`src/rtl/segment_scan_ctrl_if.sv`:
```
// Word-addressed register bus: writes land on the accepting clock edge, read data is
// combinational from the current address, and the slave is always ready.
interface minibus_slave_if #(
  parameter int DATA_WIDTH = 32,
  parameter int ADDR_WIDTH = 4
);
  logic                  req;
  logic                  we;
  logic [ADDR_WIDTH-1:0] addr;
  logic [DATA_WIDTH-1:0] wdata;
  logic                  ready;
  logic [DATA_WIDTH-1:0] rdata;

  modport master (output req, we, addr, wdata, input ready, rdata);
  modport slave  (input req, we, addr, wdata, output ready, rdata);
endinterface

```
`src/rtl/segment_scan_ctrl.sv`:
```
// Multiplexed seven-segment scanner: per-digit registers plus CTRL, a slot/phase counter,
// a per-slot shadow of the digit being shown, and brightness by phase gating.
module segment_scan_ctrl #(
  parameter int DIGITS         = 6,
  parameter int SCAN_DIV       = 50000,
  parameter bit SEL_ACTIVE_LOW = 1'b1,
  parameter bit SEG_ACTIVE_LOW = 1'b1,
  parameter int DATA_WIDTH     = 32,
  parameter int ADDR_WIDTH     = 4
) (
  input  logic              clk,
  input  logic              nrst,
  minibus_slave_if.slave    _sif,
  output logic [DIGITS-1:0] seg_sel,
  output logic [7:0]        seg_data
);
  localparam int SUB_DIV = SCAN_DIV / 16;
  localparam int SUBW    = (SUB_DIV > 1) ? $clog2(SUB_DIV) : 1;
  localparam int IDXW    = (DIGITS > 1) ? $clog2(DIGITS) : 1;
  localparam logic [DIGITS-1:0] SEL_OFF = SEL_ACTIVE_LOW ? {DIGITS{1'b1}} : {DIGITS{1'b0}};
  localparam logic [7:0]        SEG_OFF = SEG_ACTIVE_LOW ? 8'hFF : 8'h00;

  logic [7:0]        dig_q [DIGITS];
  logic              en_q, en_d, dec_q, dec_d;
  logic [3:0]        bright_q, bright_d;
  logic [DIGITS-1:0] blank_q, blank_d;
  logic [SUBW-1:0]   sub_q, sub_d;
  logic [3:0]        phase_q, phase_d;
  logic [IDXW-1:0]   idx_q, idx_d;
  logic [7:0]        sh_pat_q, sh_pat_d;
  logic              sh_dec_q, sh_dec_d, sh_blank_q, sh_blank_d;
  logic [3:0]        sh_bright_q, sh_bright_d;
  logic [DIGITS-1:0] sel_q, sel_d;
  logic [7:0]        data_q, data_d;
  logic              wr, run, lit, wdata_unused;
  logic [7:0]        pat;

  assign wr           = _sif.req & _sif.we;
  assign _sif.ready   = 1'b1;
  assign wdata_unused = ^_sif.wdata;

  function automatic logic [6:0] hex7(input logic [3:0] n);
    case (n)
      4'h0: hex7 = 7'h3F;  4'h1: hex7 = 7'h06;  4'h2: hex7 = 7'h5B;  4'h3: hex7 = 7'h4F;
      4'h4: hex7 = 7'h66;  4'h5: hex7 = 7'h6D;  4'h6: hex7 = 7'h7D;  4'h7: hex7 = 7'h07;
      4'h8: hex7 = 7'h7F;  4'h9: hex7 = 7'h6F;  4'hA: hex7 = 7'h77;  4'hB: hex7 = 7'h7C;
      4'hC: hex7 = 7'h39;  4'hD: hex7 = 7'h5E;  4'hE: hex7 = 7'h79;  default: hex7 = 7'h71;
    endcase
  endfunction

  genvar gi;
  generate
    for (gi = 0; gi < DIGITS; gi++) begin : g_dig
      always_ff @(posedge clk) begin
        if (!nrst) begin
          dig_q[gi] <= 8'h00;
        end else if (wr && _sif.addr == ADDR_WIDTH'(gi)) begin
          dig_q[gi] <= _sif.wdata[7:0];
        end
      end
    end
  endgenerate

  always_comb begin
    en_d     = en_q;
    dec_d    = dec_q;
    bright_d = bright_q;
    blank_d  = blank_q;
    if (wr && _sif.addr == ADDR_WIDTH'(DIGITS)) begin
      en_d     = _sif.wdata[0];
      dec_d    = _sif.wdata[1];
      bright_d = _sif.wdata[7:4];
      blank_d  = _sif.wdata[8 +: DIGITS];
    end
  end

  always_comb begin
    _sif.rdata = '0;
    for (int n = 0; n < DIGITS; n++) begin
      if (_sif.addr == ADDR_WIDTH'(n)) _sif.rdata[7:0] = dig_q[n];
    end
    if (_sif.addr == ADDR_WIDTH'(DIGITS)) begin
      _sif.rdata[0]           = en_q;
      _sif.rdata[1]           = dec_q;
      _sif.rdata[7:4]         = bright_q;
      _sif.rdata[8 +: DIGITS] = blank_q;
    end
  end

  // Requiring the next enable as well lets a disabling write blank the very next cycle.
  assign run = en_q & en_d;

  always_comb begin
    sub_d   = '0;
    phase_d = 4'd0;
    idx_d   = '0;
    if (run) begin
      idx_d = idx_q;
      if (sub_q == SUBW'(SUB_DIV - 1)) begin
        sub_d   = '0;
        phase_d = phase_q + 4'd1;
        if (phase_q == 4'd15) idx_d = (idx_q == IDXW'(DIGITS - 1)) ? '0 : idx_q + 1'b1;
      end else begin
        sub_d   = sub_q + 1'b1;
        phase_d = phase_q;
      end
    end
  end

  always_comb begin
    sh_pat_d    = sh_pat_q;
    sh_dec_d    = sh_dec_q;
    sh_bright_d = sh_bright_q;
    sh_blank_d  = sh_blank_q;
    if (en_q && sub_q == '0 && phase_q == 4'd0) begin
      sh_pat_d    = dig_q[idx_q];
      sh_dec_d    = dec_q;
      sh_bright_d = bright_q;
      sh_blank_d  = blank_q[idx_q];
    end
  end

  // Phase 0 is dark, so the shadow being loaded during it never reaches the outputs early.
  always_comb begin
    lit    = run && !sh_blank_q && phase_q != 4'd0 && phase_q <= sh_bright_q;
    pat    = sh_dec_q ? {sh_pat_q[7], hex7(sh_pat_q[3:0])} : sh_pat_q;
    sel_d  = (lit ? (DIGITS'(1) << idx_q) : '0) ^ SEL_OFF;
    data_d = (lit ? pat : 8'h00) ^ SEG_OFF;
  end

  always_ff @(posedge clk) begin
    if (!nrst) begin
      en_q        <= 1'b0;
      dec_q       <= 1'b0;
      bright_q    <= 4'd0;
      blank_q     <= '0;
      sub_q       <= '0;
      phase_q     <= 4'd0;
      idx_q       <= '0;
      sh_pat_q    <= 8'h00;
      sh_dec_q    <= 1'b0;
      sh_bright_q <= 4'd0;
      sh_blank_q  <= 1'b0;
      sel_q       <= SEL_OFF;
      data_q      <= SEG_OFF;
    end else begin
      en_q        <= en_d;
      dec_q       <= dec_d;
      bright_q    <= bright_d;
      blank_q     <= blank_d;
      sub_q       <= sub_d;
      phase_q     <= phase_d;
      idx_q       <= idx_d;
      sh_pat_q    <= sh_pat_d;
      sh_dec_q    <= sh_dec_d;
      sh_bright_q <= sh_bright_d;
      sh_blank_q  <= sh_blank_d;
      sel_q       <= sel_d;
      data_q      <= data_d;
    end
  end

  assign seg_sel  = sel_q;
  assign seg_data = data_q;
endmodule

```
`src/flat_wrapper.sv`:
```
// flat-port wrapper written by rule: the top's interface ports become plain ports
module segment_scan_ctrl_flat 
#(
  parameter int DIGITS         = 6,
  parameter int SCAN_DIV       = 50000,
  parameter bit SEL_ACTIVE_LOW = 1'b1,
  parameter bit SEG_ACTIVE_LOW = 1'b1,
  parameter int DATA_WIDTH     = 32,
  parameter int ADDR_WIDTH     = 4
)
  (clk, nrst, seg_sel, seg_data, _sif_req, _sif_we, _sif_addr, _sif_wdata, _sif_ready, _sif_rdata);
  minibus_slave_if #(.DATA_WIDTH(DATA_WIDTH), .ADDR_WIDTH(ADDR_WIDTH)) _sif_i ();
  input  logic clk;
  input  logic nrst;
  output logic [DIGITS-1:0] seg_sel;
  output logic [7:0] seg_data;
  input wire logic [$bits(_sif_i.req)-1:0] _sif_req;
  input wire logic [$bits(_sif_i.we)-1:0] _sif_we;
  input wire logic [$bits(_sif_i.addr)-1:0] _sif_addr;
  input wire logic [$bits(_sif_i.wdata)-1:0] _sif_wdata;
  output wire logic [$bits(_sif_i.ready)-1:0] _sif_ready;
  output wire logic [$bits(_sif_i.rdata)-1:0] _sif_rdata;
  assign _sif_i.req = _sif_req;
  assign _sif_i.we = _sif_we;
  assign _sif_i.addr = _sif_addr;
  assign _sif_i.wdata = _sif_wdata;
  assign _sif_ready = _sif_i.ready;
  assign _sif_rdata = _sif_i.rdata;
  segment_scan_ctrl #(.DIGITS(DIGITS), .SCAN_DIV(SCAN_DIV), .SEL_ACTIVE_LOW(SEL_ACTIVE_LOW), .SEG_ACTIVE_LOW(SEG_ACTIVE_LOW), .DATA_WIDTH(DATA_WIDTH), .ADDR_WIDTH(ADDR_WIDTH)) u_core (.clk(clk), .nrst(nrst), ._sif(_sif_i), .seg_sel(seg_sel), .seg_data(seg_data));
endmodule
```
`config.mk`:
```
export PLATFORM = asap7
export DESIGN_NAME = segment_scan_ctrl_flat
export DESIGN_NICKNAME = d
export VERILOG_FILES = /design/src/rtl/segment_scan_ctrl_if.sv /design/src/rtl/segment_scan_ctrl.sv /design/src/flat_wrapper.sv
export SDC_FILE = /design/constraint.sdc
export NUM_CORES = 1
export LEC_CHECK = 0
export BUFFER_PORTS_ARGS = -buffer_cell BUFx2_ASAP7_75t_R
export CAP_MARGIN = 20
export CORE_ASPECT_RATIO = 0.7
export CORE_MARGIN = 1
export CORE_UTILIZATION = 58
export CORNER = BC
export DETAILED_ROUTE_END_ITERATION = 10
export PLACE_DENSITY = 0.82
export SYNTH_ARGS = -nofsm -noshare
export SYNTH_HDL_FRONTEND = slang
export SYNTH_SLANG_ARGS = --single-unit
```
`constraint.sdc`:
```
# times in ps, capacitances in fF
create_clock -name clk -period 290 [get_ports clk]
set_clock_uncertainty 5 [all_clocks]
set_input_delay 29 -clock clk [delete_from_list [all_inputs] [get_ports clk]]
set_output_delay 29 -clock clk [all_outputs]
set_load 3 [all_outputs]
```
# Yosys cells after proc, flatten, opt, wreduce, memory -nomap -nowiden
# Memory sizes are Yosys's and may differ from the RTL's. A register that Yosys moved wholly into a read port is not among the register bits.
# Index checks and enable logic that the tools add are counted.
# op_classes
add_sub_neg	3
n_lt_le_gt_ge	2
n_eq_ne	9
shift	1
mux	40
bitwise	12
n_reduce_logical	21
# op_table
cell	count
8-bit two-way mux	13
1-bit two-way mux	21
12-bit by 1-bit adder with 12-bit output, second input constant	1
12-bit equality test, second input constant	1
4-bit by 3-bit equality test with 1-bit output, second input constant	3
1-bit logical AND	12
12-bit zero test	1
10-bit two-way mux	1
4-bit by 2-bit equality test with 1-bit output, second input constant	2
4-bit zero test	2
8-bit NOT	1
7-bit two-way mux	1
6-bit two-way mux	1
6-bit NOT	1
1-bit OR	6
1-bit by 3-bit left shift with 6-bit output, first input constant	1
4-bit by 1-bit adder with 4-bit output, second input constant	1
4-bit by 1-bit equality test with 1-bit output, second input constant	1
4-bit equality test, second input constant	1
4-bit <= comparator	1
3-bit by 4-bit less-than comparator with 1-bit output, second input constant	1
2-bit AND reduction	2
4-bit nonzero test	1
3-bit by 1-bit adder with 3-bit output, second input constant	1
8 further kinds	11
# word_totals
reg_bits	51
mem_bits_rw	48
rom_bits	112
in_bits	40
word_cells	102
n_memories	2
# memory_table
memory	words	word_bits	read_ports	rd_clocked_by_memory_dff	wr	line_no	rtl
(name not given)	16	7	1	0	0	segment_scan_ctrl.sv:43	case (n)
u_core.dig_q	6	8	7	1	6	segment_scan_ctrl.sv:23	logic [7:0] dig_q [DIGITS];

# Longest topological paths before layout
# Gate-level depths: netlist (run 1).
# logic_depth
word_depth	9
ltp_mapped	7
depth_no_buf	5

# Worst setup path before layout (run 1)
# OpenSTA, ideal clock, no wires.
# synth_path
kind	register to register
startpoint	register u_core.sub_q[2]
endpoint	register u_core.sub_q[11]
arrival_time_ps	199.2
required_time_ps	270.1
setup_slack_ps	70.9
stages_incl_launch_ff	6
n_path_buf	0
synth_period_minus_slack_ps	219.1
path_cell_list	DFFHQNx1 OR5x1 OR4x1 OR4x1 XOR2x2 AND2x4
# synth_between
elab_chain_len	2
word_cells_on_any_way	3
classes_between	add/sub: 1; eq/ne: 1; reduce/logical: 1
# synth_lines
item	line_no	rtl
start: declaration	segment_scan_ctrl.sv:27	logic [SUBW-1:0] sub_q, sub_d;
start signal: assignment	segment_scan_ctrl.sv:151	sub_q <= sub_d;
parallel branches: the longest is 2 deep, another holds 12-bit by 1-bit adder with 12-bit output	--	
# Several ways; the timed one is not identified.
# A chain may end at the register's enable or synchronous reset.

# Worst setup path after layout (run 1)
# layout_path
startpoint	input _sif_addr[2]
endpoint	output _sif_rdata[7]
# layout_between
elab_chain_len	8
word_cells_on_any_way	14
classes_between	eq/ne: 6; mux: 7; reduce/logical: 1
# layout_lines
item	line_no	rtl
start: declaration	flat_wrapper.sv:19	input wire logic [$bits(_sif_i.addr)-1:0] _sif_addr;
4-bit zero test	segment_scan_ctrl.sv:80	if (_sif.addr == ADDR_WIDTH'(n)) _sif.rdata[7:0] = dig_q[n];
8-bit two-way mux (6 in series)	segment_scan_ctrl.sv:80	
10-bit two-way mux (*)	segment_scan_ctrl.sv:82	if (_sif.addr == ADDR_WIDTH'(DIGITS)) begin
end: declaration	flat_wrapper.sv:22	output wire logic [$bits(_sif_i.rdata)-1:0] _sif_rdata;
# Every way passes the cells marked *; elsewhere a longest branch is shown, timed or not.

==> flow_summary.json, run 1 <==
{
  "maxClockFrequency_ghz": 4.25,
  "hp-class": "input pin to flip-flop",
  "path_class": "input pin to primary output",
  "placed_instance_area_um2": 81.4,
  "cts.clk_slew.worst_paths_ps": 22,
  "timing.rr.end": "u_core.sub_q[11]",
  "1st_iter_drt_viols": 199,
  "chipWidth_um": 15.9,
  "p_comb_share_pct": 5.6,
  "irDropWorstVdd_mv": 3.25,
  "finalMaxSlewViolations": 0,
  "ratio_of_final_minimum_period_to_clock_period_pct": 81.2,
  "swShare_pct": 24.3,
  "proportion_of_synthesized_chip_area_in_sequential_cells_pct": 39.7,
  "status": "complete, no violations",
  "dp.cells": 735,
  "tritoncts": "built",
  "drt_total_wl_um": 1600,
  "postCtsResizedCells": 0,
  "final_design_utilization_pct": 64.0,
  "chipHeight_um": 11.7,
  "core_area_um2": 131,
  "clkSinkCount": 107,
  "hold_path_depth": 3,
  "post-route-drc-count": 0,
  "port_buffers": 49,
  "worst-endpoint-required_ps": 256,
  "worst_skew_pair_later_pin_latency_ps": 50,
  "detail_route.first_pass.iterations": 4,
  "detailed_place_hpwl_um": 1190,
  "crit_path_max_fanout": 12,
  "regToRegStartpoint": "u_core.sub_q[0]",
  "stdcell_area_um2": 84.0,
  "grt_setup_unrepaired": "no",
  "power.internal_mw": 0.685,
  "cts_made_buffers": 9,
  "report.final.setup_viol": 0,
  "final.min_clock_period_ps": 235,
  "initial_utilization_pct": 59.9,
  "ys.warnings.count": 3,
  "crit_slowest_cell": "OR4x1",
  "synth-async-reset-ratio_pct": 0,
  "syn_avg_cell_area_um2": 0.121,
  "clock_tree.root_cell": "BUFx4",
  "timing.critical_path.cells": "BUFx2, INVx1, OR4x1, OA222x2, OA211x2, INVx1, BUFx2",
  "largest_net_degree_at_the_start_of_global_routing": 34,
  "post_drt_via_cell_ratio": 7.66,
  "flow.area_growth_from_synthesis_pct": 6.87,
  "min_to": "u_core.blank_q[1]",
  "regToRegSetupSlack_ps": 63,
  "clk_path_buf_depth": 2,
  "dieArea_um2": 187,
  "final-hold-violation-count": 0,
  "tightest_slew_ps": 97.5,
  "synth_cells": 649,
  "r2r.worst_path.cells": 5,
  "final_weighted_congestion_in_routability_driven_placement": 0.598,
  "slew-limit-headroom_pct": 69.5,
  "flop_and_latch_count_out_of_synthesis": 107,
  "power.density_nw_per_um2": 10800,
  "total_leakage_power_nw": 56.0,
  "overflow": 0,
  "post_drt_wl_per_cell_um": 2.09,
  "number_of_standard_cells_in_the_final_layout_excluding_fillers": 765,
  "synth_cell_type_count": 28,
  "crit_path_start_kind": "input pin",
  "postCtsSetupBuffers": 0,
  "final_layout_size_suffix_gt1_share_pct": 27.2,
  "layout.filler_cells": 676,
  "clock_power_share_pct": 32.5,
  "cp.arrival_ps": 201,
  "synthesis.area_um2": 78.6,
  "post_cts_hold_buffer_count": 14,
  "ctsHtreeMaxLevel": 3,
  "via_count": 5857,
  "grt_use_total_pct": 10.4,
  "grt_pass1_wl_um": 2500,
  "net_count_of_the_finished_layout": 730,
  "num_antenna_cells": 0,
  "timing.max_cap.violations": 0,
  "pwr-share-seq_pct": 61.9,
  "critPathMaxStageDelay_ps": 59,
  "route.antenna.remaining_nets": 0,
  "holdCritStartpoint": "_sif_wdata[9]",
  "ioPinCount": 87,
  "grt_pass1_vias": 5234,
  "rows": 35,
  "endpoint_kind": "primary output",
  "p_switching_mw": 0.219,
  "ys_dominant_reg_cell": "DFFHQNx1",
  "timing.setup.tns_ps": 0
}
## final cells by class
cell class                      instances  area, µm²  share of cell area [%]
Clock buffer                           13       1.34                    1.60
Timing Repair Buffer                   71       5.29                    6.30
Tap cell                               70       2.04                    2.43
Clock inverter                          3      0.248                   0.295
Sequential cell                       107       31.2                    37.2
Tie cell                               19      0.831                   0.990
Inverter                               97       4.24                    5.05
Multi-Input combinational cell        385       38.8                    46.2
## registers in the layout (all words and copies together) (netlist names), 3 cells and up
register	flops
u_core.dig_q	48
u_core.sub_q	12
u_core.seg_data	8
u_core.sh_pat_q	8
u_core.blank_q	6
u_core.seg_sel	6
u_core.bright_q	4
u_core.phase_q	4
u_core.sh_bright_q	4
u_core.idx_q	3
## power groups by stage
| stage | sequential, mW | combinational (mW) | clock, mW |
|---|---|---|---|
| floorplan | 0.582 | 0.0383 | 0 |
| finish | 0.560 | 0.0506 | 0.294 |
| detailed placement | 0.583 | 0.0460 | 0 |
| global placement | 0.583 | 0.0452 | 0 |
| global route | 0.560 | 0.0529 | 0.308 |
| CTS | 0.560 | 0.0501 | 0.295 |
## critical path, delay by kind of cell
family / cells / cell delay [ps]
buffers and inverters: 4 / 50
AO/OA/AOI/OAI: 2 / 58
AND/OR/NAND/NOR: 1 / 59
## worst max path at each step
stage                     cells past startpoint            start                to  slack (ps)
after detailed placement                      7     _sif_addr[2]     _sif_rdata[7]          56
after CTS                                     7     _sif_addr[2]     _sif_rdata[7]          56
after floorplan                               5  u_core.sub_q[2]  u_core.sub_q[11]          71
final                                         7     _sif_addr[2]     _sif_rdata[7]          55
after global routing                          7     _sif_addr[2]     _sif_rdata[1]          52
after global placement                        7     _sif_addr[2]     _sif_rdata[7]          59
## routing by layer
metal	track usage (%)	vias to the layer above	wire length, µm
M2	26.5	3061	612
M6	0	0	0
M3	18.9	458	713
M5	2.47	0	40
M7	0	-	0
M4	3.38	51	234
M1	-	2287	-
## logic make-up after synthesis
family,after synthesis,share of synthesized area (%)
buffers and inverters,155,10.8
DFF,107,39.7
xor gates and xnor gates,7,1.43
other,2,0.111
adders and majority gates,1,0.167
AOI/OAI and AO/OA,162,23.0
and+or+nand+nor,215,24.7
## cell usage in the layout, fill, tap and decap left out
| cell type | instances |
|---|---|
| AND2x4 | 2 |
| NAND2x1 | 41 |
| OR3x1 | 19 |
| MAJx2 | 1 |
| TIEHIx1 | 1 |
| BUFx3 | 8 |
| AND3x1 | 76 |
| AO22x1 | 3 |
| AO21x1 | 75 |
| BUFx4f | 3 |
| NOR2x1 | 15 |
| AO221x1 | 1 |
| INVx1 | 97 |
| BUFx4 | 9 |
| TIELOx1 | 18 |
| OA211x2 | 37 |
| OR4x1 | 23 |
| OAI21x1 | 5 |
| XOR2x2 | 5 |
| OR2x2 | 18 |
| OAI22x1 | 6 |
| OA222x2 | 20 |
| INVx5 | 1 |
| DFFHQNx1 | 107 |
| OA21x2 | 3 |
| AND2x2 | 14 |
| OR5x1 | 5 |
| BUFx2 | 64 |
| AOI21x1 | 12 |
| INVx3 | 2 |
| AND4x1 | 2 |
| XNOR2x2 | 2 |
## stage by stage
stage          setup slack, ps  power [mW]  hold WS (ps)
4_1_cts                   56.4       0.905          2.94
5_1_grt                   52.0       0.921          2.24
2_1_floorplan             70.9       0.620          27.6
3_5_place_dp              56.5       0.629          39.4
6_report                  54.6       0.904          3.84
3_3_place_gp              58.9       0.628          39.8
## cell usage after synthesis (12+ instances only)
master / number / share of area (%)
AND2x2: 14 / 1.6
AND3x1: 76 / 8.5
AO21x1: 75 / 8.4
AOI21x1: 12 / 1.8
BUFx2: 55 / 5.1
DFFHQNx1: 107 / 40
INVx1: 97 / 5.4
NAND2x1: 41 / 4.6
NOR2x1: 15 / 1.7
OA211x2: 37 / 5.5
OA222x2: 20 / 4.5
OR2x2: 18 / 2.0
OR3x1: 19 / 2.1
OR4x1: 23 / 3.0
No activity file was read; power rests on OpenSTA's default activity.
==> inputs of run 2 (changes only) <==
- clock period: 290 -> 242 ps (I/O delays scaled with it)
==> run 2 against run 1 <==
Compared with the run above: via count up 1.6%; wire length rose by 1.9%; clock power increased by 34%; sequential share of layout area down 0.97 points; cell count grew 3.0%; combinational power is 33% higher; hold slack lost 2.1 ps; largest cell class unchanged; highest routed layer unchanged.
==> flow_summary.json, run 2 (synthesis gave the netlist of run 1 again) <==
{
  "layout.filler_cells": 703,
  "ratio_of_final_minimum_period_to_clock_period_pct": 92.0,
  "hp-class": "input pin to flip-flop",
  "dieArea_um2": 187,
  "wl_m4_um": 226,
  "port_buffers": 49,
  "final_layout_size_suffix_gt1_share_pct": 29.5,
  "irDropWorstVdd_mv": 4.54,
  "largest_register": "u_core.dig_q",
  "grt_pass1_vias": 5347,
  "largest_register_ffs": 48,
  "chipWidth_um": 15.9,
  "stdcell_area_um2": 86.2,
  "slew-limit-headroom_pct": 60.6,
  "total_leakage_power_nw": 58.3,
  "ctsHtreeMaxLevel": 3,
  "final_weighted_congestion_in_routability_driven_placement": 0.593,
  "final-hold-violation-count": 0,
  "core_area_um2": 131,
  "drt_total_wl_um": 1630,
  "overflow": 0,
  "final_cell_mix": "DFFHQNx1, INVx1, BUFx2",
  "cts_made_buffers": 9,
  "post_drt_wl_per_cell_um": 2.07,
  "clkSinkCount": 107,
  "final.min_clock_period_ps": 223,
  "ioPinCount": 87,
  "m3_length_um": 755,
  "post_drt_via_cell_ratio": 7.55,
  "clock_tree.root_cell": "BUFx4",
  "timing.max_cap.violations": 0,
  "cts.clk_slew.worst_paths_ps": 24,
  "tritoncts": "built",
  "endpoint_kind": "primary output",
  "status": "complete, no violations",
  "detail_route.first_pass.iterations": 4,
  "finalMaxSlewViolations": 0,
  "power.density_nw_per_um2": 13100,
  "detailed_place_hpwl_um": 1180,
  "rows": 35,
  "route.antenna.remaining_nets": 0,
  "post_cts_hold_buffer_count": 26,
  "post-route-drc-count": 0,
  "initial_utilization_pct": 59.9,
  "worst-endpoint-required_ps": 213,
  "path_class": "input pin to primary output",
  "worst_skew_pair_later_pin_latency_ps": 51,
  "flow.area_growth_from_synthesis_pct": 9.74,
  "crit_path_start_kind": "input pin",
  "grt_setup_unrepaired": "no",
  "postCtsSetupBuffers": 0,
  "layout.cells.most_common": "DFFHQNx1",
  "report.final.setup_viol": 0,
  "place_worst_setup_slack_ps": 24.1,
  "routed.top_layer": "M5",
  "via_count": 5950,
  "timing.setup.tns_ps": 0,
  "clk_path_buf_depth": 2,
  "placed_instance_area_um2": 82.1,
  "cp.arrival_ps": 194,
  "timing.final.ws_setup_ps": 19.3,
  "timing.critical_path.buf_inv": 4,
  "wirelength_m2_um": 614,
  "num_antenna_cells": 0,
  "largestRegisters": "u_core.dig_q (48), u_core.sub_q (12)",
  "1st_iter_drt_viols": 287,
  "net_count_of_the_finished_layout": 753,
  "grt_use_total_pct": 10.7,
  "maxClockFrequency_ghz": 4.49,
  "largest_net_degree_at_the_start_of_global_routing": 62,
  "path_delay_family": "compound AO/OA/AOI/OAI gates",
  "timing.critical_path.cells": "BUFx2, INVx1, OR4x1, OA222x2, OA211x2, INVx1, BUFx2",
  "critPathMaxStageDelay_ps": 51,
  "chipHeight_um": 11.7,
  "postCtsResizedCells": 0,
  "crit_path_max_fanout": 10,
  "tightest_slew_ps": 126,
  "crit_slowest_cell": "OR4x1",
  "grt_pass1_wl_um": 2580
}
[run 2: cell types whose count changed in the layout (fill, tap and decap cells not counted)]
cell,previous run,this run
INVx3,2,1
BUFx12,0,1
INVx6,0,1
CKINVDCx6p67,0,1
BUFx4f,3,0
INVx5,1,2
BUFx2,64,77
BUFx3,8,17
INVx8,0,1
[run 2: area by class of cell]
cell class | instances | area (µm²) | area share, %
Multi-Input combinational cell | 385 | 38.8 | 45.0
Sequential cell | 107 | 31.2 | 36.2
Timing Repair Buffer | 94 | 7.10 | 8.23
Inverter | 97 | 4.24 | 4.92
Tap cell | 70 | 2.04 | 2.37
Clock buffer | 10 | 1.15 | 1.34
Clock inverter | 6 | 0.889 | 1.03
Tie cell | 19 | 0.831 | 0.964
[run 2: routing by layer]
metal	track usage, %	vias to the layer above
M7	0	-
M6	0	0
M5	2.00	0
M4	3.74	48
M3	20.4	490
M2	26.2	3079
M1	-	2333
[run 2: per-stage QoR]
stage	hold slack [ps]	power, mW	utilization, %	cells
2_1_floorplan	22.8	0.743	-	666
3_3_place_gp	41.6	0.753	62.6	744
3_5_place_dp	41.2	0.754	62.6	744
4_1_cts	0.394	1.13	65.6	786
5_1_grt	0.208	1.16	65.7	788
6_report	1.73	1.13	65.7	788
[run 2: path summary, 6_finish.rpt]
path                      startpoint  slack, ps  cells past startpoint                 end
setup / recovery        _sif_addr[1]         19                      7       _sif_rdata[7]
hold / removal         _sif_wdata[4]          2                      3  u_core.dig_q[0][4]
setup reg to reg     u_core.sub_q[4]         28                      5    u_core.sub_q[11]
hold reg to reg   u_core.sh_pat_q[7]         38                      1  u_core.seg_data[7]
[run 2: worst min-delay path, stage by stage]
cell    delay [ps]
BUFx2           10
BUFx2           18
AO21x1          18
[run 2: power breakdown]
part	switching [mW]	internal [mW]	total (mW)
logic	0.0417	0.0257	0.0674
clock network	0.252	0.142	0.394
registers	0.00376	0.667	0.671
==> inputs of run 3 (changes only) <==
- CELL_PAD_IN_SITES_DETAIL_PLACEMENT: not set -> 0
- CELL_PAD_IN_SITES_GLOBAL_PLACEMENT: not set -> 1
- CORE_UTILIZATION: 58 -> 45
- PLACE_DENSITY: 0.82 -> not set
- PLACE_DENSITY_LB_ADDON: not set -> 0.1
==> run 3 against run 2 <==
Compared with the run above: cell area up 0.78%; non-clock buffer count up 3; register-to-register slack about the same; clock-buffer cell count up 3; sequential share of layout area down 0.28 points; critical path type unchanged; largest cell class unchanged.
==> flow_summary.json, run 3 (synthesis gave the netlist of run 1 again) <==
{
  "post_drt_wl_per_cell_um": 2.33,
  "final_layout_size_suffix_gt1_share_pct": 29.8,
  "maxClockFrequency_ghz": 4.42,
  "largest_register": "u_core.dig_q",
  "hp-class": "input pin to flip-flop",
  "final_weighted_congestion_in_routability_driven_placement": 0.565,
  "timing.max_cap.violations": 0,
  "clk_path_buf_depth": 2,
  "path_class": "input pin to primary output",
  "layout.cells.most_common": "DFFHQNx1",
  "via_count": 6012,
  "slew-limit-headroom_pct": 57.3,
  "cts.clk_slew.worst_paths_ps": 24,
  "finalMaxSlewViolations": 0,
  "power.density_nw_per_um2": 13700,
  "initial_utilization_pct": 46.3,
  "min_to": "u_core.dig_q[1][5]",
  "holdCritStartpoint": "_sif_wdata[5]",
  "endpoint_kind": "primary output",
  "total_leakage_power_nw": 59.0,
  "status": "complete, no violations",
  "dieArea_um2": 232,
  "cts_made_buffers": 9,
  "detail_route.first_pass.iterations": 4,
  "worst_skew_pair_later_pin_latency_ps": 51,
  "tightest_slew_ps": 137,
  "ioPinCount": 87,
  "flow.area_growth_from_synthesis_pct": 10.6,
  "total_power_mw": 1.19,
  "grt_use_total_pct": 9.83,
  "detailed_place_hpwl_um": 1300,
  "core_area_um2": 170,
  "chipHeight_um": 13.1,
  "port_buffers": 49,
  "drt_total_wl_um": 1870,
  "regToRegSetupSlack_ps": 29,
  "grt_setup_unrepaired": "no",
  "final.min_clock_period_ps": 226,
  "clock_tree.root_cell": "BUFx4",
  "layout.filler_cells": 929,
  "worst-endpoint-required_ps": 213,
  "net_count_of_the_finished_layout": 756,
  "timing.setup.tns_ps": 0,
  "final_cell_mix": "DFFHQNx1, INVx1, BUFx2",
  "irDropWorstVdd_mv": 4.67,
  "multi_input_comb_area_um2": 38.8,
  "1st_iter_drt_viols": 182,
  "grt_pass1_wl_um": 2860,
  "report.final.setup_viol": 0,
  "largest_register_ffs": 48,
  "ctsHtreeMaxLevel": 3,
  "cp.arrival_ps": 197,
  "m3_length_um": 790,
  "post-route-drc-count": 0,
  "stdcell_area_um2": 86.9,
  "overflow": 0,
  "regToRegStartpoint": "u_core.sub_q[0]",
  "rows": 40,
  "route.antenna.remaining_nets": 0,
  "largest_net_degree_at_the_start_of_global_routing": 63,
  "clkSinkCount": 107,
  "post_drt_via_cell_ratio": 7.51,
  "tritoncts": "built",
  "hold_path_depth": 3,
  "chipWidth_um": 17.8,
  "r2r.worst_path.cells": 5,
  "grt_pass1_vias": 5351,
  "crit_path_max_fanout": 10,
  "crit_path_start_kind": "input pin",
  "wl_m4_um": 213,
  "num_antenna_cells": 0,
  "final-hold-violation-count": 0,
  "layout.area.seq_um2": 31.2,
  "ratio_of_final_minimum_period_to_clock_period_pct": 93.4,
  "timing.rr.end": "u_core.sub_q[11]",
  "largestRegisters": "u_core.dig_q (48), u_core.sub_q (12)",
  "placed_instance_area_um2": 82.5,
  "wirelength_m2_um": 830
}
[run 3: changes by cell type in the layout (fill, tap and decap cells not counted), sizes merged]
cell and delta:
BUF +6, INV -2, CKINVDC -1
[run 3: per-stage QoR]
stage	worst slack [ps]	hold WS (ps)	instances	util [%]
after floorplan	22.9	22.8	666	-
after global placement	19.5	39.8	755	48.6
after detailed placement	18.6	40.0	755	48.6
after CTS	19.0	0.476	800	51.2
after global routing	12.6	0.0342	801	51.2
final	15.9	1.95	801	51.2
[run 3: routing by layer]
metal,part of all wire [%],GRT usage (%)
M3,42,17.2
M4,11,4.03
M6,0,0
M5,1.8,1.86
M2,44,25.0
M7,0,0
[run 3: critical path, stage by stage]
cell	delay (ps)
BUFx2	15
INVx1	13
OR4x1	51
OA222x2	38
OA211x2	28
INVx1	6
BUFx2	16
[run 3: worst max path at each step]
stage          cells after the start  slack [ps]             from                 to
4_1_cts                            7          19     _sif_addr[1]      _sif_rdata[7]
3_3_place_gp                       7          19     _sif_addr[1]      _sif_rdata[7]
6_report                           7          16     _sif_addr[1]      _sif_rdata[7]
2_1_floorplan                      5          23  u_core.sub_q[2]   u_core.sub_q[11]
5_1_grt                            7          13     _sif_addr[1]      _sif_rdata[7]
3_5_place_dp                       6          19     _sif_addr[2]  u_core.seg_sel[2]
[run 3: power breakdown]
| group | switching (mW) | internal (mW) | total, mW |
|---|---|---|---|
| clock | 0.238 | 0.215 | 0.452 |
| sequential | 0.00363 | 0.667 | 0.670 |
| combinational | 0.0421 | 0.0259 | 0.0681 |
| total | 0.283 | 0.907 | 1.19 |
[run 3: repair_timing]
action | CTS | global route
hold endpoints to repair | 60 | 1
setup buffers | 0 | 0
resized for setup | 0 | 0
hold buffers | 29 | 1
[run 3: layout make-up]
| type | count | area share [%] |
|---|---|---|
| clock inverters | 3 | 0.336 |
| flip-flops and latches | 107 | 35.9 |
| multi-input cells | 385 | 44.6 |
| clock buffers | 13 | 2.18 |
| tie cells | 19 | 0.956 |
| repair buffers | 97 | 8.44 |
| well taps | 80 | 2.68 |
| inverters | 97 | 4.88 |
